===== config.mk =====
export PLATFORM = asap7
export DESIGN_NAME = instr_fetch
export DESIGN_NICKNAME = d
export VERILOG_FILES = /design/src/rtl/instr_fetch.sv
export SDC_FILE = /design/constraint.sdc
export NUM_CORES = 1
export LEC_CHECK = 0
export ABC_CLOCK_PERIOD_IN_PS = 407
export BUFFER_PORTS_ARGS = -buffer_cell BUFx2_ASAP7_75t_R
export CAP_MARGIN = 20
export CORE_UTILIZATION = 40
export CORNER = TC
export DETAILED_ROUTE_END_ITERATION = 8
export HOLD_SLACK_MARGIN = 6.0
export PLACE_DENSITY = 0.63
export SETUP_SLACK_MARGIN = 5.0
export SKIP_LAST_GASP = 1
export SYNTH_ARGS = -nofsm -noshare
export SYNTH_HDL_FRONTEND = slang
export SYNTH_SLANG_ARGS = --single-unit

===== constraint.sdc =====
# times in ps, capacitances in fF
create_clock -name clk -period 407 [get_ports clk]
set_clock_uncertainty 10 [all_clocks]
set_input_delay 20.35 -clock clk [delete_from_list [all_inputs] [get_ports clk]]
set_output_delay 20.35 -clock clk [all_outputs]
set_load 1 [all_outputs]

===== src/rtl/instr_fetch.sv =====
// Instruction fetch FSM: request/ack memory handshake, IR capture, one-cycle issue and next-PC select.
// Optional FETCH_TIMEOUT_EN adds an ack watchdog that parks the unit in HALT with fetch_err set.
module instr_fetch #(
  parameter logic [7:0]  RESET_PC = 8'h00,
  parameter int unsigned TIMEOUT  = 15
) (
  input  logic       clk,
  input  logic       rst_n,
  input  logic       run,
  output logic       imem_req,
  output logic [7:0] imem_addr,
  input  logic [7:0] imem_rdata,
  input  logic       imem_ack,
  output logic [2:0] inst1,
  output logic       inst2,
  output logic [3:0] imm,
  output logic       inst_valid,
  input  logic       jctrl,
  input  logic       jrctrl,
  input  logic       beqctrl,
  input  logic       jalctrl,
  input  logic       zero,
  input  logic [7:0] ra_in,
  output logic [7:0] pc,
  output logic [7:0] link_pc,
  output logic       link_we,
  output logic       fetch_err
);

  typedef enum logic [1:0] {StIdle, StFetch, StIssue, StHalt} state_e;

  if ((TIMEOUT == 0) || (TIMEOUT > 16)) begin : g_timeout_range
    $error("instr_fetch: TIMEOUT must fit the 4-bit wait counter (1..16)");
  end

  state_e     state_q, state_d;
  logic [7:0] pc_q, pc_d;
  logic [7:0] ir_q, ir_d;
  logic [7:0] link_pc_q, link_pc_d;
  logic       link_we_q, link_we_d;
  logic       imem_req_q, imem_req_d;
  logic       inst_valid_q, inst_valid_d;
  logic [7:0] pc_inc, br_tgt;

`ifdef FETCH_TIMEOUT_EN
  localparam logic [3:0] WaitLast = 4'(TIMEOUT - 1);
  logic [3:0] wait_q, wait_d;
  logic       fetch_err_q, fetch_err_d;
`endif

  assign pc_inc = pc_q + 8'd1;
  assign br_tgt = pc_inc + {{4{ir_q[3]}}, ir_q[3:0]};

  always_comb begin
    state_d   = state_q;
    pc_d      = pc_q;
    ir_d      = ir_q;
    link_pc_d = link_pc_q;
    link_we_d = 1'b0;
`ifdef FETCH_TIMEOUT_EN
    wait_d      = wait_q;
    fetch_err_d = fetch_err_q;
`endif
    unique case (state_q)
      StIdle: begin
        if (run) begin
          state_d = StFetch;
`ifdef FETCH_TIMEOUT_EN
          wait_d  = 4'd0;
`endif
        end
      end
      StFetch: begin
        // Request is held until ack regardless of run.
        if (imem_ack) begin
          ir_d    = imem_rdata;
          state_d = StIssue;
        end
`ifdef FETCH_TIMEOUT_EN
        else if (wait_q == WaitLast) begin
          state_d     = StHalt;
          fetch_err_d = 1'b1;
        end else begin
          wait_d = wait_q + 4'd1;
        end
`endif
      end
      StIssue: begin
        if (jrctrl) begin
          pc_d = ra_in;
        end else if (jctrl || jalctrl) begin
          pc_d = {ir_q[3:0], 4'b0000};
        end else if (beqctrl && zero) begin
          pc_d = br_tgt;
        end else begin
          pc_d = pc_inc;
        end
        if (jalctrl) begin
          link_pc_d = pc_inc;
          link_we_d = 1'b1;
        end
        state_d = run ? StFetch : StIdle;
`ifdef FETCH_TIMEOUT_EN
        wait_d  = 4'd0;
`endif
      end
      StHalt: begin
        state_d = StHalt;
      end
    endcase
    imem_req_d   = (state_d == StFetch);
    inst_valid_d = (state_d == StIssue);
  end

  always_ff @(posedge clk or negedge rst_n) begin
    if (!rst_n) begin
      state_q      <= StIdle;
      pc_q         <= RESET_PC;
      ir_q         <= 8'h00;
      link_pc_q    <= 8'h00;
      link_we_q    <= 1'b0;
      imem_req_q   <= 1'b0;
      inst_valid_q <= 1'b0;
    end else begin
      state_q      <= state_d;
      pc_q         <= pc_d;
      ir_q         <= ir_d;
      link_pc_q    <= link_pc_d;
      link_we_q    <= link_we_d;
      imem_req_q   <= imem_req_d;
      inst_valid_q <= inst_valid_d;
    end
  end

`ifdef FETCH_TIMEOUT_EN
  always_ff @(posedge clk or negedge rst_n) begin
    if (!rst_n) begin
      wait_q      <= 4'd0;
      fetch_err_q <= 1'b0;
    end else begin
      wait_q      <= wait_d;
      fetch_err_q <= fetch_err_d;
    end
  end

  assign fetch_err = fetch_err_q;
`else
  assign fetch_err = 1'b0;
`endif

  assign imem_req   = imem_req_q;
  assign imem_addr  = pc_q;
  assign inst1      = ir_q[7:5];
  assign inst2      = ir_q[4];
  assign imm        = ir_q[3:0];
  assign inst_valid = inst_valid_q;
  assign pc         = pc_q;
  assign link_pc    = link_pc_q;
  assign link_we    = link_we_q;

endmodule


===== asap7_excerpts/config.mk =====
# From asap7/config.mk (excerpt)
# The design's config.mk overrides what is set with ?=.
export DONT_USE_CELLS          = *x1p*_ASAP7* *xp*_ASAP7*
export DONT_USE_CELLS          += SDF* ICG*
export IO_PLACER_H             ?= M4
export IO_PLACER_V             ?= M5
export PLACE_DENSITY ?= 0.60
export MIN_ROUTING_LAYER       ?= M2
export MIN_CLK_ROUTING_LAYER   ?= M4
export MAX_ROUTING_LAYER       ?= M7

===== asap7_excerpts/tech.lef =====
# From asap7/lef/asap7_tech_1x_201209.lef (excerpt)
LAYER M1
  TYPE ROUTING ;
  DIRECTION VERTICAL ;
  PITCH 0.036 ;
  WIDTH 0.018 ;
END M1
LAYER M2
  TYPE ROUTING ;
  DIRECTION HORIZONTAL ;
  WIDTH 0.018 ;
  PITCH 0.045 0.036 ;
END M2
LAYER M3
  TYPE ROUTING ;
  DIRECTION VERTICAL ;
  PITCH 0.036 ;
  WIDTH 0.018 ;
END M3
LAYER M4
  TYPE ROUTING ;
  DIRECTION HORIZONTAL ;
  PITCH 0.048 ;
  WIDTH 0.024 ;
END M4
LAYER M5
  TYPE ROUTING ;
  DIRECTION VERTICAL ;
  PITCH 0.048 ;
  WIDTH 0.024 ;
END M5
LAYER M6
  TYPE ROUTING ;
  DIRECTION HORIZONTAL ;
  PITCH 0.064 ;
  WIDTH 0.032 ;
END M6
LAYER M7
  TYPE ROUTING ;
  DIRECTION VERTICAL ;
  PITCH 0.064 ;
  WIDTH 0.032 ;
  TYPE ROUTING ;
  DIRECTION VERTICAL ;
END M7
# From asap7/lef/asap7sc7p5t_28_R_1x_220121a.lef (excerpt)
SITE asap7sc7p5t
  CLASS CORE ;
  SIZE 0.054 BY 0.270 ;
END asap7sc7p5t

===== asap7_excerpts/setRC.tcl =====
# From asap7/setRC.tcl (excerpt)
# kohm/um and fF/um, for estimates until the routed wires are extracted.
set_layer_rc -layer M2 -resistance 4.62311E-02 -capacitance 1.84542E-01
set_layer_rc -layer M3 -resistance 3.63251E-02 -capacitance 1.53955E-01
set_layer_rc -layer M4 -resistance 2.03083E-02 -capacitance 1.89434E-01
set_layer_rc -layer M5 -resistance 1.93005E-02 -capacitance 1.71593E-01
set_layer_rc -layer M6 -resistance 1.18619E-02 -capacitance 1.76146E-01
set_layer_rc -layer M7 -resistance 1.25311E-02 -capacitance 1.47030E-01
set_wire_rc -signal -resistance 3.23151E-02 -capacitance 1.73323E-01
set_wire_rc -clock -resistance 5.13971E-02 -capacitance 1.44549E-01

===== asap7_excerpts/cells.lib =====
/* Excerpt of the cell library that the flow read, with its values unchanged. Cells: for some kinds
   of gate, the type with the most total area after synthesis of the first run. Some cells of the
   worst setup path after synthesis of the first run are included. Delay tables are given for some
   arcs of that path, cut to the rows and columns near its slews and loads. Where several tables fit
   an arc's edges, the slowest sets its delay; tables that set no delay on this path are left out.
   All files have the units and conditions of the first. Everything else is left out. */
/* asap7/lib/NLDM/asap7sc7p5t_AO_RVT_TT_nldm_211120.lib.gz */
library (asap7sc7p5t_AO_RVT_TT_nldm_211120) {
  delay_model : table_lookup;
  capacitive_load_unit (1,ff);
  leakage_power_unit : "1pW";
  time_unit : "1ps";
  voltage_unit : "1V";
  input_threshold_pct_fall : 50;
  input_threshold_pct_rise : 50;
  nom_temperature : 25;
  nom_voltage : 0.7;
  output_threshold_pct_fall : 50;
  output_threshold_pct_rise : 50;
  slew_lower_threshold_pct_fall : 10;
  slew_lower_threshold_pct_rise : 10;
  slew_upper_threshold_pct_fall : 90;
  slew_upper_threshold_pct_rise : 90;
  operating_conditions (PVT_0P7V_25C) {
    process : 1;
    temperature : 25;
    voltage : 0.7;
  }
  lu_table_template (delay_template_7x7_x1) {
    variable_1 : input_net_transition;
    variable_2 : total_output_net_capacitance;
  }
  cell (AO21x1_ASAP7_75t_R) {
    area : 0.08748;
    leakage_power () {
      value : 121.333;
    }
    pin (Y) {
      direction : output;
      function : "(A1 * A2) + (B)";
      timing () {
        related_pin : "A1";
        timing_sense : positive_unate;
        timing_type : combinational;
        cell_fall (delay_template_7x7_x1) {
          index_1 ("5, 10");
          index_2 ("1.44, 2.88");
          values ( \
            "22.7409, 27.9998", \
            "24.2102, 29.479" \
          );
        }
      }
    }
    pin (A1) {
      direction : input;
      capacitance : 0.556025;
    }
    pin (A2) {
      direction : input;
      capacitance : 0.57002;
    }
    pin (B) {
      direction : input;
      capacitance : 0.570737;
    }
  }
}
/* asap7/lib/NLDM/asap7sc7p5t_INVBUF_RVT_TT_nldm_220122.lib.gz */
library (asap7sc7p5t_INVBUF_RVT_TT_nldm_211120) {
  cell (INVx1_ASAP7_75t_R) {
    area : 0.04374;
    leakage_power () {
      value : 51.1588;
    }
    pin (Y) {
      direction : output;
      function : "!A";
    }
    pin (A) {
      direction : input;
      capacitance : 0.619928;
    }
  }
}
/* asap7/lib/NLDM/asap7sc7p5t_OA_RVT_TT_nldm_211120.lib.gz */
library (asap7sc7p5t_OA_RVT_TT_nldm_211120) {
  cell (OA21x2_ASAP7_75t_R) {
    area : 0.10206;
    leakage_power () {
      value : 177.822;
    }
    pin (Y) {
      direction : output;
      function : "(A1 * B) + (A2 * B)";
    }
    pin (A1) {
      direction : input;
      capacitance : 0.554684;
    }
    pin (A2) {
      direction : input;
      capacitance : 0.584891;
    }
    pin (B) {
      direction : input;
      capacitance : 0.572654;
    }
  }
}
/* asap7/lib/NLDM/asap7sc7p5t_SEQ_RVT_TT_nldm_220123.lib */
library (asap7sc7p5t_SEQ_RVT_TT_nldm_220123) {
  cell (DFFASRHQNx1_ASAP7_75t_R) {
    area : 0.37908;
    leakage_power () {
      value : 288.555;
    }
    pin (QN) {
      direction : output;
      function : "IQN";
    }
    pin (CLK) {
      direction : input;
      capacitance : 0.462899;
    }
    pin (D) {
      direction : input;
      capacitance : 0.561679;
    }
    pin (RESETN) {
      direction : input;
      capacitance : 0.73979;
    }
    pin (SETN) {
      direction : input;
      capacitance : 1.07945;
    }
    ff (IQN,IQNN) {
      clear : "!SETN";
      clocked_on : "CLK";
      next_state : "!D";
      preset : "!RESETN";
    }
  }
}
/* asap7/lib/NLDM/asap7sc7p5t_SIMPLE_RVT_TT_nldm_211120.lib.gz */
library (asap7sc7p5t_SIMPLE_RVT_TT_nldm_211120) {
  lu_table_template (delay_template_7x7_x1) {
    variable_1 : input_net_transition;
    variable_2 : total_output_net_capacitance;
  }
  cell (AND4x1_ASAP7_75t_R) {
    area : 0.10206;
    pin (Y) {
      direction : output;
      function : "(A * B * C * D)";
      timing () {
        related_pin : "D";
        timing_sense : positive_unate;
        timing_type : combinational;
        cell_fall (delay_template_7x7_x1) {
          index_1 ("10, 20");
          index_2 ("1.44, 2.88");
          values ( \
            "20.509, 25.4792", \
            "24.1359, 29.1128" \
          );
        }
      }
    }
    pin (A) {
      direction : input;
      capacitance : 0.59462;
    }
    pin (B) {
      direction : input;
      capacitance : 0.552521;
    }
    pin (C) {
      direction : input;
      capacitance : 0.549304;
    }
    pin (D) {
      direction : input;
      capacitance : 0.567779;
    }
  }
  cell (FAx1_ASAP7_75t_R) {
    area : 0.20412;
    pin (CON) {
      direction : output;
      function : "(!A * !B) + (!A * !CI) + (!B * !CI)";
      timing () {
        related_pin : "B";
        timing_sense : negative_unate;
        timing_type : combinational;
        when : "(A * !CI)";
        cell_fall (delay_template_7x7_x1) {
          index_1 ("10, 20");
          index_2 ("1.44, 2.88");
          values ( \
            "21.5257, 29.8683", \
            "24.7767, 33.1976" \
          );
        }
      }
    }
    pin (SN) {
      direction : output;
      function : "(A * B * !CI) + (A * !B * CI) + (!A * B * CI) + (!A * !B * !CI)";
    }
    pin (A) {
      direction : input;
      capacitance : 1.82696;
    }
    pin (B) {
      direction : input;
      capacitance : 1.99671;
    }
    pin (CI) {
      direction : input;
      capacitance : 1.49446;
    }
  }
  cell (XNOR2x1_ASAP7_75t_R) {
    area : 0.17496;
    pin (Y) {
      direction : output;
      function : "(A * B) + (!A * !B)";
      timing () {
        related_pin : "A";
        timing_sense : positive_unate;
        timing_type : combinational;
        when : "B";
        cell_fall (delay_template_7x7_x1) {
          index_1 ("5, 10, 20, 40");
          index_2 ("0.72, 1.44");
          values ( \
            "17.6996, 19.9394", \
            "19.3918, 21.6212", \
            "22.6639, 24.9484", \
            "27.9816, 30.2574" \
          );
        }
      }
    }
    pin (A) {
      direction : input;
      capacitance : 1.51956;
    }
    pin (B) {
      direction : input;
      capacitance : 1.51635;
    }
  }
}

Cells and area after synthesis of the first run, for the excerpt's cell types
instances and area
  cell              count  area of all instances (µm²)
  DFFASRHQNx1       29     10.993
  AO21x1            25     2.187
  OA21x2            17     1.735
  INVx1             36     1.575
  XNOR2x1           5      0.875
  FAx1              2      0.408
  AND4x1            2      0.204
  other types (29)  111    11.460
  total             227    29.437

Slew, load and delay along the worst setup path after synthesis of the first run
Ideal clock, no wire load.

start of the path
  kind = register to register
  launch clock arrival = 0.0 ps

arc by arc
  cell         arc      edge in and out  slew at the input (ps)  output load (fF)  cell delay (ps)  arrival at the output (ps)
  DFFASRHQNx1  CLK->QN  rise->fall       0.0                     1.00              52.9             52.9
  BUFx4f       A->Y     fall->fall       23.8                    6.63              27.9             80.8
  XOR2x2       A->Y     fall->rise       16.0                    3.10              40.0             120.8
  FAx1         B->CON   rise->fall       19.7                    2.54              31.1             152.0
  FAx1         CI->CON  fall->rise       46.3                    2.67              47.4             199.3
  INVx1        A->Y     rise->fall       69.6                    2.19              26.8             226.1
  OR4x1        C->Y     fall->fall       30.2                    0.55              40.1             266.2
  AND4x1       D->Y     fall->fall       13.1                    1.45              21.7             287.8
  AO21x1       B->Y     fall->fall       13.2                    0.55              22.2             310.0
  AO21x1       A1->Y    fall->fall       8.9                     1.52              24.2             334.2
  XNOR2x1      A->Y     fall->fall       15.1                    0.50              20.3             354.5
  AO222x2      B2->Y    fall->fall       10.8                    0.56              41.1             395.6

at the end point
  data arrival time = 395.6 ps
  data required time = 388.5 ps
  slack = -7.1 ps

==> summary by stage, run 1 <==
Clocking
The maximum number of buffers from clock root to sink is 2. Counting every sink on the clock net gives 29. CTS placed an instance of BUFx2_ASAP7_75t_R at the clock tree root. The H-tree generated during clock tree synthesis spans 2 levels.

The TritonCTS clock tree is done. The clock-pin transition on the worst setup and hold timing paths is 30 ps. In this run, CTS created clock tree buffers numbering 5. The clock network latency to the later pin of the worst-skew pair is 51 ps.

Detailed routing
The count of nets left with antenna violations once routing finished came out at 0. The number of DRC markers in iteration 0 is 63. The count of unresolved DRC violations after routing is 0. The total routed wire length on the M2 layer is 244 um.

After detailed routing, the average wire length per cell comes to 1.627 um. Routed signal wires occupy layers up through M5. The first detailed-routing pass took 2 iterations. The wire length after detailed routing is 659 um.

The routed design uses 320 um of M3 wire. In the routed layout, each cell is associated on average with a via count of 5.909. The number of vias in the routed layout is 2,393.

Detailed routing placed a total of 72 um of wire on M4.

Logic synthesis
Ranked by total cell area, the synthesized netlist is headed by DFFASRHQNx1_ASAP7_75t_R, AO21x1_ASAP7_75t_R, OA21x2_ASAP7_75t_R. For this run, the register share of the synthesized area comes to 0.3735. The biggest area consumer among synthesized cells is DFFASRHQNx1_ASAP7_75t_R.

Of the post-synthesis cell area, the dominant cell type holds 0.3735. The number of distinct library cell variants in the gate-level netlist after synthesis is 36. The average size of a mapped cell is 0.1297 um2.

After synthesis the netlist holds a flip-flop and latch count of 29. The cell count after synthesis is 227. The prevailing post-synth register cell is DFFASRHQNx1_ASAP7_75t_R. In the synthesized netlist the async set-or-reset flop fraction comes to 1.000. Summing every instance area after synthesis gives 29.44 um2. For this run, the number of Yosys warnings is 1.

Power
Across the VDD grid, the largest voltage drop is 3.000 mV. The analysis attributes to net switching a power of 0.0002601 W. The internal power of the cells totals 0.0003990 W. The share of total power dissipated in the clock network is 0.105. The power density over the cells is 16,770 mW/mm2. The share of total power dissipated in combinational logic is 0.632. Of the total power, the share spent switching nets is 0.3946. In this run the static leakage power is 27.47 nW. The fraction of power consumed by sequential logic is 0.263.

Placed design
The number of I/O port buffers is 59. The post-placement worst setup slack is 13.66 ps. The detailed-placement wirelength estimate is 493 um. The instance count after placement with tap cells included is 363. The congestion estimate from routability-driven global placement came to 0.5511.

Floorplanning
The die extent in y is 10.58 um. The initialized floorplan defines 31 standard-cell rows. The I/O pin count is 61. The die covers 111.9 um2. The core footprint is 71.41 um2. The die is 10.58 um wide.

The initial core utilization is 0.4122.

Final layout
Once layout is complete, the cells apart from fillers number 405. After the last flow step, the layout net total stands at 369. Of the cells placed in the final design, the portion with a size suffix greater than 1 is 0.4636. The area overhead of the layout relative to synthesis is 33.53%.

The total inserted antenna cells is 0.

Timing
Setup repair after global routing could not meet its margin everywhere. The number of max-slew violations in the final report came to 0. For the pin with the worst max-slew slack, the measured transition is 157.3 ps. The maximum clock rate is 2.481 GHz.

In the post-route analysis, the smallest setup slack over all paths is 3.883 ps. The final-report hold violation count is 0. Setup violations remaining at the end of the flow were counted as 0.

The worst relative slew slack is 0.5085. The routed design could run at a clock period as short as 403.1 ps. The part of the cycle the worst path needs is 0.9905.

GRT
The maximum number of pins on one net before global-route repair is 30. Global routing finished with a remaining overflow of 0. The number of global-route vias before repair was 2,328. The first-pass GRT wire length is 1084 um. The total routing usage reported by global routing is 0.07583.

Critical path
The delay of the slowest cell on the worst path is 71 ps. The worst setup path is captured at a flop. The sort of element at the start of the critical path is a flop. The largest individual stage delay along the critical path comes from the cell DFFASRHQNx1_ASAP7_75t_R. The critical path in this run is classified as reg -> reg. In this run the worst path has a maximum fanout of 4. Walking the worst path, the cells encountered are XOR2x2 -> FAx1 -> FAx1 -> INVx1 -> OR4x1 -> AND4x1 -> AO21x1 -> AO21x1 -> XNOR2x1 -> AO222x2. The required time at the worst-slack endpoint is 442 ps. The family of cells with the greatest summed delay on the critical path is compound AO/OA/AOI/OAI gates. The number of buffers and inverters on the critical path is 1. The data arrival at the endpoint of the critical path is 438 ps.

Hold path
The path type of the worst min-delay path is in -> async.

Status
The run finished with clean final reports.

Job
The tool flagged a number of max-cap violations equal to 0.
## what timing repair did
item,CTS,global route
setup buffers,0,2
hold buffers,31,1
gates resized for setup,0,1
hold endpoints to repair,50,1
setup endpoints to repair,0,1
## metal layers
metal | vias to the layer above | GRT usage
M7 | - | 0
M6 | 0 | 0
M5 | 0 | 0.02014
M4 | 34 | 0.03614
M3 | 139 | 0.1497
M2 | 1290 | 0.1638
M1 | 930 | -
## layout by cell type (no fill, tap or decap), types with 2 or more instances in the layout
cell / synthesis / layout
NOR2x1_ASAP7_75t_R: 11 / 11
AO21x1_ASAP7_75t_R: 25 / 25
FAx1_ASAP7_75t_R: 2 / 2
BUFx2_ASAP7_75t_R: 17 / 96
AND3x1_ASAP7_75t_R: 6 / 6
OAI21x1_ASAP7_75t_R: 2 / 2
OR4x1_ASAP7_75t_R: 8 / 8
XNOR2x1_ASAP7_75t_R: 5 / 5
TIEHIx1_ASAP7_75t_R: 1 / 29
OA21x2_ASAP7_75t_R: 17 / 17
OR3x1_ASAP7_75t_R: 6 / 6
AND4x1_ASAP7_75t_R: 2 / 2
AO221x1_ASAP7_75t_R: 4 / 4
AND2x2_ASAP7_75t_R: 10 / 10
BUFx6f_ASAP7_75t_R: 1 / 2
AOI211x1_ASAP7_75t_R: 2 / 2
AOI21x1_ASAP7_75t_R: 2 / 2
INVx1_ASAP7_75t_R: 36 / 36
BUFx8_ASAP7_75t_R: 0 / 2
OA211x2_ASAP7_75t_R: 2 / 2
DFFASRHQNx1_ASAP7_75t_R: 29 / 29
NAND2x1_ASAP7_75t_R: 8 / 8
BUFx3_ASAP7_75t_R: 0 / 7
XNOR2x2_ASAP7_75t_R: 9 / 9
OR2x2_ASAP7_75t_R: 7 / 7
AND5x1_ASAP7_75t_R: 2 / 2
## worst min-delay path, stage by stage
cell,delay [ps]
BUFx2_ASAP7_75t_R,13
BUFx2_ASAP7_75t_R,15
BUFx2_ASAP7_75t_R,57
## logic make-up after synthesis
logic type	Yosys count	share of synthesized area
compound gates	58	0.2110
xor+xnor	15	0.08420
fa+ha+maj	2	0.01387
buf+inv	57	0.1105
flops	29	0.3735
simple gates	64	0.2041
other cells	2	0.002972
## synthesized netlist by cell type (4+ instances only)
library cell,n
AO221x1_ASAP7_75t_R,4
XNOR2x2_ASAP7_75t_R,9
BUFx2_ASAP7_75t_R,17
OR3x1_ASAP7_75t_R,6
AO21x1_ASAP7_75t_R,25
DFFASRHQNx1_ASAP7_75t_R,29
NAND2x1_ASAP7_75t_R,8
XNOR2x1_ASAP7_75t_R,5
OR2x2_ASAP7_75t_R,7
INVx1_ASAP7_75t_R,36
OA21x2_ASAP7_75t_R,17
AND2x2_ASAP7_75t_R,10
AND3x1_ASAP7_75t_R,6
OR4x1_ASAP7_75t_R,8
NOR2x1_ASAP7_75t_R,11
## cell type report
class	instances	area, um2
Clock buffer	8	0.9185
Fill cell	407	32.11
Inverter	37	1.633
Multi-Input combinational cell	139	15.10
Sequential cell	29	10.99
Tap cell	62	1.808
Tie cell	30	1.312
Timing Repair Buffer	100	7.538
## worst paths after layout
kind | startpoint | end | slack, ps | cells after the start
setup reg to reg | imem_addr[0]$_DFFE_PN0P_ | imem_addr[7]$_DFFE_PN0P_ | 4 | 10
max in group asynchronous | rst_n | imem_addr[4]$_DFFE_PN0P_ | 348 | 3
hold reg to reg | link_pc[6]$_DFFE_PN0P_ | link_pc[6]$_DFFE_PN0P_ | 58 | 2
min in group clk | jrctrl | imem_addr[5]$_DFFE_PN0P_ | 8 | 3
hold / removal | rst_n | imem_addr[5]$_DFFE_PN0P_ | 5 | 3
setup / recovery | imem_addr[0]$_DFFE_PN0P_ | imem_addr[7]$_DFFE_PN0P_ | 4 | 10
## power by group through the flow
| stage | clock [W] | sequential (W) | combinational (W) |
|---|---|---|---|
| global placement | 0 | 0.000175 | 0.000401 |
| finish | 0.0000689 | 0.000173 | 0.000417 |
| floorplan | 0 | 0.000164 | 0.000336 |
| global route | 0.0000727 | 0.000177 | 0.000438 |
| CTS | 0.0000696 | 0.000173 | 0.000409 |
| detailed placement | 0 | 0.000176 | 0.000401 |
## registers in the layout, summed over array words and instances (netlist names)
| register | cells |
|---|---|
| imem_addr | 8 |
| ir_q | 8 |
| imem_req | 1 |
| inst_valid | 1 |
| link_we | 1 |
| state_q | 2 |
| link_pc | 8 |
## metrics by stage
stage / area (um2) / hold WS [ps] / setup TNS, ps / util / power, W
floorplan: 30.66 / -10.81 / -7.133 / - / 0.0004991
global placement: 35.76 / 34.92 / 0 / 0.5008 / 0.0005763
detailed placement: 35.76 / 35.33 / 0 / 0.5008 / 0.0005773
CTS: 38.94 / 7.172 / 0 / 0.5453 / 0.0006520
global route: 39.31 / 6.189 / -7.163 / 0.5504 / 0.0006873
finish: 39.31 / 4.613 / 0 / 0.5504 / 0.0006591
(Power assumes the default switching activity.)
==> run 2: changes to the inputs <==
- BUFFER_PORTS_ARGS: -buffer_cell BUFx2_ASAP7_75t_R -> -buffer_cell BUFx4_ASAP7_75t_R
- PLACE_DENSITY: 0.63 -> not set
- PLACE_DENSITY_LB_ADDON: not set -> 0.12
==> run 2 against run 1 <==
  * Critical path depth unchanged
  * Total power increased by 2.4%
  * Routed wire length increased by 0.15%
  * Critical path type unchanged
==> summary by stage, run 2 (same netlist as run 1, synthesis figures left out) <==
Final layout
In the final layout, the share of cells above drive strength 1 is 0.4636. The total inserted antenna cells is 0. Leaving out fill and tap cells, the most frequent cell in the layout is BUFx4_ASAP7_75t_R. Relative to the synthesized area, the layout overhead comes to 38.43%. The top cell types in the final layout, fill and taps aside, are BUFx4_ASAP7_75t_R, INVx1_ASAP7_75t_R, BUFx2_ASAP7_75t_R.

The post-layout net count is 369. The count of cells in the finished layout, fillers not included, comes to 405. The final design area excluding fillers is 40.75 um2.

Critical path
The startpoint of the worst register-to-register path is imem_addr[0]$_DFFE_PN0P_. The setup slack of the worst register-to-register path is 7 ps. The endpoint type of the worst setup path is a flop.

The number of cells on the worst reg-to-reg path is 10. The category of the critical setup timing path is reg -> reg. The delay of the slowest cell on the worst path is 73 ps. The highest net fanout along the worst path is 4. At the worst endpoint, the required time is 446 ps. The critical path's slowest cell is DFFASRHQNx1_ASAP7_75t_R. In this run the critical register-to-register path is captured at imem_addr[7]$_DFFE_PN0P_. The sort of element at the start of the critical path is a flop. STA puts the critical path data arrival time at 439 ps. The signal on the critical path passes through XOR2x2 -> FAx1 -> FAx1 -> INVx1 -> OR4x1 -> AND4x1 -> AO21x1 -> AO21x1 -> XNOR2x1 -> AO222x2.

Detailed routing
The number of vias in the routed layout is 2,410. Summed over all nets, wire length on M3 after detailed routing comes to 312 um. In the detailed route, the total length drawn on M4 is 70 um.

The final routed wire length divided by cell count is 1.630 um. The top routing layer in use is M5. The detail route stage leaves a number of antenna-violating nets equal to 0. The total routed wire length on the M2 layer is 250 um.

In the routed design, unresolved DRC markers number 0. The iteration count of the initial detailed-routing pass is 4. Using the TritonRoute via totals, the vias-per-cell ratio works out to 5.951.

After the first detailed-routing iteration, the DRC count stood at 44. The wire length after detailed routing is 660 um.

Hold path
The cell count of the worst hold path is 3. In this run the worst hold path is classified as in -> reg. The start point of the worst hold path is jrctrl. The worst hold path terminates at imem_addr[5]$_DFFE_PN0P_.

Floorplanning
For this design the top-level I/O count stands at 61. The die width is 10.58 um. For this configuration, the core starts out at a cell density of 0.4122. From bottom edge to top edge, the die measures 10.58 um. The standard-cell row count is 31. The die covers 111.9 um2.

The core footprint is 71.41 um2.

Timing
The count of final setup violators is 0. The number of max-slew violations in the final report is 0. The worst relative slew slack is 0.5110.

The maximum clock rate is 2.503 GHz. The shortest clock period the worst path allows after layout is 399.5 ps. The actual transition at the worst max-transition pin is 156.5 ps. The worst setup slack after layout is 7.497 ps. Setup repair after global routing could not meet its margin everywhere. The final-report hold violation count came to 0. Dividing the final minimum period by the clock period gives 0.9816. The sum of negative setup slack is 0 ps. Hold is met by 7.986 ps.

Job
Max-cap violations in this run came to 0.

Clocking
The cell sitting at the root of the clock tree is a BUFx2_ASAP7_75t_R. The clock buffer count from CTS is 5. The H-tree was split into 2 levels. The later pin in the worst-skew pair is clocked with a latency of 53 ps. The maximum number of buffers from clock root to sink is 2.

The sink count of the clock tree is 29. The clock-pin transition on the worst setup and hold timing paths is 34 ps. The TritonCTS clock tree is done.

Placed design
The post-placement worst setup slack is 12.64 ps. The post-placement cell area is 37.40 um2. The number of I/O port buffers is 59. Including well taps, the total number of placed cells is 362. The final estimated routing congestion in global placement is 0.5484.

The detailed-placement wirelength estimate is 496.2 um.

Power
Summed over all nets, the switching power comes to 0.0002641 W. The leakage power is 30.27 nW. Power spread over the standard cell area amounts to 16,560 mW/mm2. Of the total power, combinational logic draws 0.668. VDD sags by at most 2.899 mV. The power share of the clock group is 0.075. Of the total power, the share spent switching nets is 0.3914. The fraction of power consumed by sequential logic is 0.257. The cell-internal power is 0.0004106 W.

GRT
The number of global-route vias before repair is 2,291. The first global-routing pass estimated 1065 um of wire. The total routing usage reported by global routing is 0.07494. The global-route congestion overflow total is 0. Entering global routing, the biggest net connects 30 pins.

Status
The run finished with clean final reports.
[run 2: cell count changes in the layout (fill, tap and decap cells not counted), moves of 2 or more]
| cell | before | now |
|---|---|---|
| BUFx2_ASAP7_75t_R | 96 | 36 |
| BUFx3_ASAP7_75t_R | 7 | 9 |
| BUFx4_ASAP7_75t_R | 0 | 59 |
| BUFx8_ASAP7_75t_R | 2 | 0 |
| INVx4_ASAP7_75t_R | 0 | 3 |
[run 2: per-layer routing]
layer	vias up	GRT usage
M1	931	-
M2	1285	0.1640
M3	158	0.1449
M4	36	0.03286
M5	0	0.02470
M6	0	0
M7	-	0
[run 2: what timing repair did]
action,4_1_cts,5_1_grt
hold endpoints to repair,48,1
hold buffers,30,1
resized for setup,0,2
setup buffers,0,4
setup endpoints to repair,0,1
[run 2: layout make-up]
class                   count  area [um2]
well taps                  62       1.808
clock buffers               5      0.3645
fillers                   394       30.66
multi-input cells         139       15.16
clock inverters             3      0.2624
repair buffers            100       9.215
flip-flops and latches     29       10.99
inverters                  37       1.633
tie cells                  30       1.312
[run 2: worst max path at each step]
stage	startpoint	endpoint	slack, ps	cells after the start
6_report	imem_addr[0]$_DFFE_PN0P_	imem_addr[7]$_DFFE_PN0P_	7	10
4_1_cts	imem_addr[0]$_DFFE_PN0P_	imem_addr[7]$_DFFE_PN0P_	5	11
2_1_floorplan	imem_addr[0]$_DFFE_PN0P_	imem_addr[7]$_DFFE_PN0P_	-7	11
3_5_place_dp	imem_addr[0]$_DFFE_PN0P_	imem_addr[7]$_DFFE_PN0P_	13	11
5_1_grt	imem_addr[0]$_DFFE_PN0P_	imem_addr[7]$_DFFE_PN0P_	-4	11
3_3_place_gp	imem_addr[0]$_DFFE_PN0P_	imem_addr[7]$_DFFE_PN0P_	17	11
[run 2: through the flow]
step                power (W)    util
detailed placement  0.0006066  0.5237
floorplan           0.0004991       -
CTS                 0.0006635  0.5631
global route        0.0007033  0.5706
global placement    0.0006060  0.5237
finish              0.0006747  0.5706
[run 2: critical path, delay by kind of cell, from the launching register on]
| kind | cells | cell delay (ps) |
|---|---|---|
| compound gates | 3 | 88 |
| xor+xnor | 2 | 66 |
| fa+ha+maj | 2 | 71 |
| buf+inv | 1 | 25 |
| flops | 1 | 73 |
| simple gates | 2 | 63 |
[run 2: power by group through the flow]
stage | clock (W) | combinational, W | sequential (W)
after global placement | 0 | 0.000430 | 0.000175
after CTS | 0.0000517 | 0.000439 | 0.000173
after global routing | 0.0000542 | 0.000473 | 0.000176
final | 0.0000506 | 0.000451 | 0.000173
after floorplan | 0 | 0.000336 | 0.000164
after detailed placement | 0 | 0.000431 | 0.000176
==> run 3: changes to the inputs <==
- CORE_UTILIZATION: 40 -> 49
==> run 3 against run 2 <==
  * The run now ends with negative setup slack unresolved
  * Sequential share of layout area rose by 0.20 points
  * Via count fell by 1.0%
  * Final cell count fell by 2.0%
  * Clock power barely moved
  * Hold slack improved by 0.34 ps
  * Count of clock-buffer cells in the layout did not move
  * Routed wire length fell by 2.1%
  * Largest power group unchanged
==> summary by stage, run 3 (same netlist as run 1, synthesis figures left out) <==
Status
The run finished, with violations left. The final reports fail on negative setup slack.

Critical path
The required time at the worst-slack endpoint is 445 ps. The setup check on the worst reg-to-reg path leaves a slack of -0.4 ps. The endpoint of the lowest-slack register-to-register path is imem_addr[7]$_DFFE_PN0P_. At the worst endpoint, the arrival time is 445 ps.

The delay of the slowest cell on the worst path is 70 ps. The most frequent cell on the critical path is AO21x1_ASAP7_75t_R. The worst setup path is of the reg -> reg kind. STA classifies the critical path endpoint as a flop. The sort of element at the start of the critical path is a flop. The startpoint of the worst register-to-register path is imem_addr[0]$_DFFE_PN0P_. In this run the worst path has a maximum fanout of 4. The worst reg-to-reg path cell count is 13. The largest individual stage delay along the critical path comes from the cell DFFASRHQNx1_ASAP7_75t_R. The critical path goes through BUFx3 -> BUFx6f -> OA21x2 -> NOR2x1 -> INVx2 -> FAx1 -> INVx1 -> OR4x1 -> AND4x1 -> AO21x1 -> AO21x1 -> XNOR2x1 -> AO222x2.

Final layout
In the final layout, the share of cells above drive strength 1 is 0.4633. The filler-free cell count of the finished design is 397. After routing the design area is 40.44 um2. The number of antenna diodes in the final layout is 0. The most frequent standard cell in the layout excluding fill and tap cells is BUFx4_ASAP7_75t_R. The area overhead of the layout relative to synthesis is 37.39%. In the layout the commonest cells are BUFx4_ASAP7_75t_R, INVx1_ASAP7_75t_R, BUFx2_ASAP7_75t_R. The post-layout net count is 367. The utilization after layout is 0.6928.

Floorplanning
In this run the core area contains 28 standard-cell rows. Measured along the x axis, the die boundary spans 9.750 um. The I/O pin count is 61.

The die covers 95.06 um2. The initial core utilization is 0.5042. In this run the standard cell core region covers 58.38 um2.

The die extent in y is 9.750 um.

GRT
The total routing usage reported by global routing is 0.08635. The first-pass GRT wire length is 1064 um. Entering global routing, the biggest net connects 30 pins. The global-route congestion overflow total is 0. The number of global-route vias before repair is 2,395.

Placed design
Routability-driven placement finished with a final weighted congestion of 0.5471. The instance count after placement with tap cells included is 356. The number of I/O port buffers is 59. After legalization and detailed placement, the total HPWL measured 495 um. In this run the cell area measured after placement is 37.22 um2.

Timing
Based on the critical path, the design can be clocked at up to 2.455 GHz. The worst setup slack after layout is -0.3945 ps. The number of max-slew violations in the final report is 0. Setup repair after global routing could not meet its margin everywhere. Dividing the final minimum period by the clock period gives 1.001. The final-report hold violation count was 0. The actual transition at the worst max-transition pin is 156.5 ps.

The sum of negative setup slack is -0.3945 ps. The shortest clock period the worst path allows after layout is 407.4 ps. The worst relative slew slack is 0.5110.

Setup violations remaining at the end of the flow were counted as 1.

Detailed routing
For this run, design rule violations remaining after detail routing come to 0. The iteration count of the initial detailed-routing pass is 4. Wire segments on M4 add up to 72 um in the final route. The wire length after detailed routing is 646 um. The count of nets left with antenna violations after detail routing is 0. The detailed router placed 2,386 vias in this run.

After detailed routing, the average wire length per cell comes to 1.627 um. After detailed routing, the number of vias per cell comes to 6.010. In the detailed route, the total length drawn on M3 is 325 um. The number of DRC markers in iteration 0 is 37.

For this block, wires on M2 add up to 217 um.

Clocking
The TritonCTS clock tree is done. In this run the deepest clock path goes through 2 buffers. In this run the clock root is driven by a BUFx2_ASAP7_75t_R. The later pin in the worst-skew pair is clocked with a latency of 53 ps. Counting the buffers created by CTS gives 5.

CTS built an H-tree with a depth of 2. The sink count of the clock tree is 29. Clock-pin slew was measured on the worst setup and hold paths at 34 ps.

Hold path
The start point of the worst hold path is imem_rdata[6]. The endpoint of the worst hold-timing path is ir_q[6]$_DFFE_PN0P_. The cell count of the worst hold path is 5. The path type of the worst min-delay path is in -> reg.

Power
In this run the static leakage power is 30.17 nW. The post-route total power is 0.0006725 W. The worst-case IR drop observed on VDD is 2.882 mV. The cell-internal power is 0.0004074 W. Of the total power, registers draw 0.258.

The share of total power dissipated in combinational logic is 0.667. The share of total power dissipated in the clock network is 0.075. Of the total power, the share spent switching nets is 0.3941.

The power density over the cells is 16,630 mW/mm2. Summed over all nets, the switching power comes to 0.0002651 W.

Job
The tool flagged a number of max-cap violations equal to 0.
-- run 3: changes by cell type in the layout (fill, tap and decap cells not counted) --
cell	change
BUFx2_ASAP7_75t_R	-2
INVx1_ASAP7_75t_R	-1
INVx2_ASAP7_75t_R	+1
INVx3_ASAP7_75t_R	+1
INVx4_ASAP7_75t_R	-2
INVx5_ASAP7_75t_R	+1
-- run 3: area by class of cell --
type,count,area (um2)
Tap cell,56,1.633
Clock buffer,5,0.3645
Multi-Input combinational cell,139,15.16
Sequential cell,29,10.99
Inverter,37,1.648
Fill cell,330,17.93
Clock inverter,3,0.2624
Tie cell,30,1.312
Timing Repair Buffer,98,9.069
-- run 3: per-layer routing --
metal  vias to the layer above  GRT usage  part of all wire
M2                        1268     0.1733              0.34
M7                           -          0                 0
M1                         927          -                 -
M4                          38    0.03374              0.11
M6                           0          0                 0
M3                         153     0.1793              0.50
M5                           0    0.03386             0.048
-- run 3: worst max path at each step --
stage	start	to	slack, ps	cells after the start
3_5_place_dp	imem_addr[0]$_DFFE_PN0P_	imem_addr[7]$_DFFE_PN0P_	11	11
4_1_cts	imem_addr[0]$_DFFE_PN0P_	imem_addr[7]$_DFFE_PN0P_	3	11
3_3_place_gp	imem_addr[0]$_DFFE_PN0P_	imem_addr[7]$_DFFE_PN0P_	17	11
6_report	imem_addr[0]$_DFFE_PN0P_	imem_addr[7]$_DFFE_PN0P_	-0.4	13
5_1_grt	imem_addr[0]$_DFFE_PN0P_	imem_addr[7]$_DFFE_PN0P_	-11	13
2_1_floorplan	imem_addr[0]$_DFFE_PN0P_	imem_addr[7]$_DFFE_PN0P_	-7	11
-- run 3: power by group through the flow --
stage / Combinational, W / Sequential [W] / Clock (W)
finish: 0.000448 / 0.000174 / 0.0000504
global route: 0.000468 / 0.000177 / 0.0000531
CTS: 0.000449 / 0.000174 / 0.0000510
detailed placement: 0.000430 / 0.000177 / 0
global placement: 0.000428 / 0.000176 / 0
floorplan: 0.000336 / 0.000164 / 0
-- run 3: metrics by stage --
stage | worst slack (ps) | hold slack, ps
floorplan | -7.133 | -10.81
global placement | 17.40 | 25.99
detailed placement | 11.25 | 26.16
CTS | 3.436 | 6.153
global route | -11.16 | 6.375
finish | -0.3945 | 8.328
-- run 3: what timing repair did --
action | in CTS | in global routing
hold endpoints to repair | 46 | 2
setup endpoints to repair | 1 | 1
setup buffers | 4 | 0
pin swaps | 10 | 2
hold buffers | 28 | 1
cloned | 0 | 0
resized for setup | 1 | 1
-- run 3: worst max-delay path: cells and delay by family (launching register included) --
family / cells / cell delay, ps
DFF: 1 / 70
buffers and inverters: 4 / 83
and+or+nand+nor: 3 / 76
adders and majority gates: 1 / 28
xor gates and xnor gates: 1 / 21
AOI/OAI and AO/OA: 4 / 114
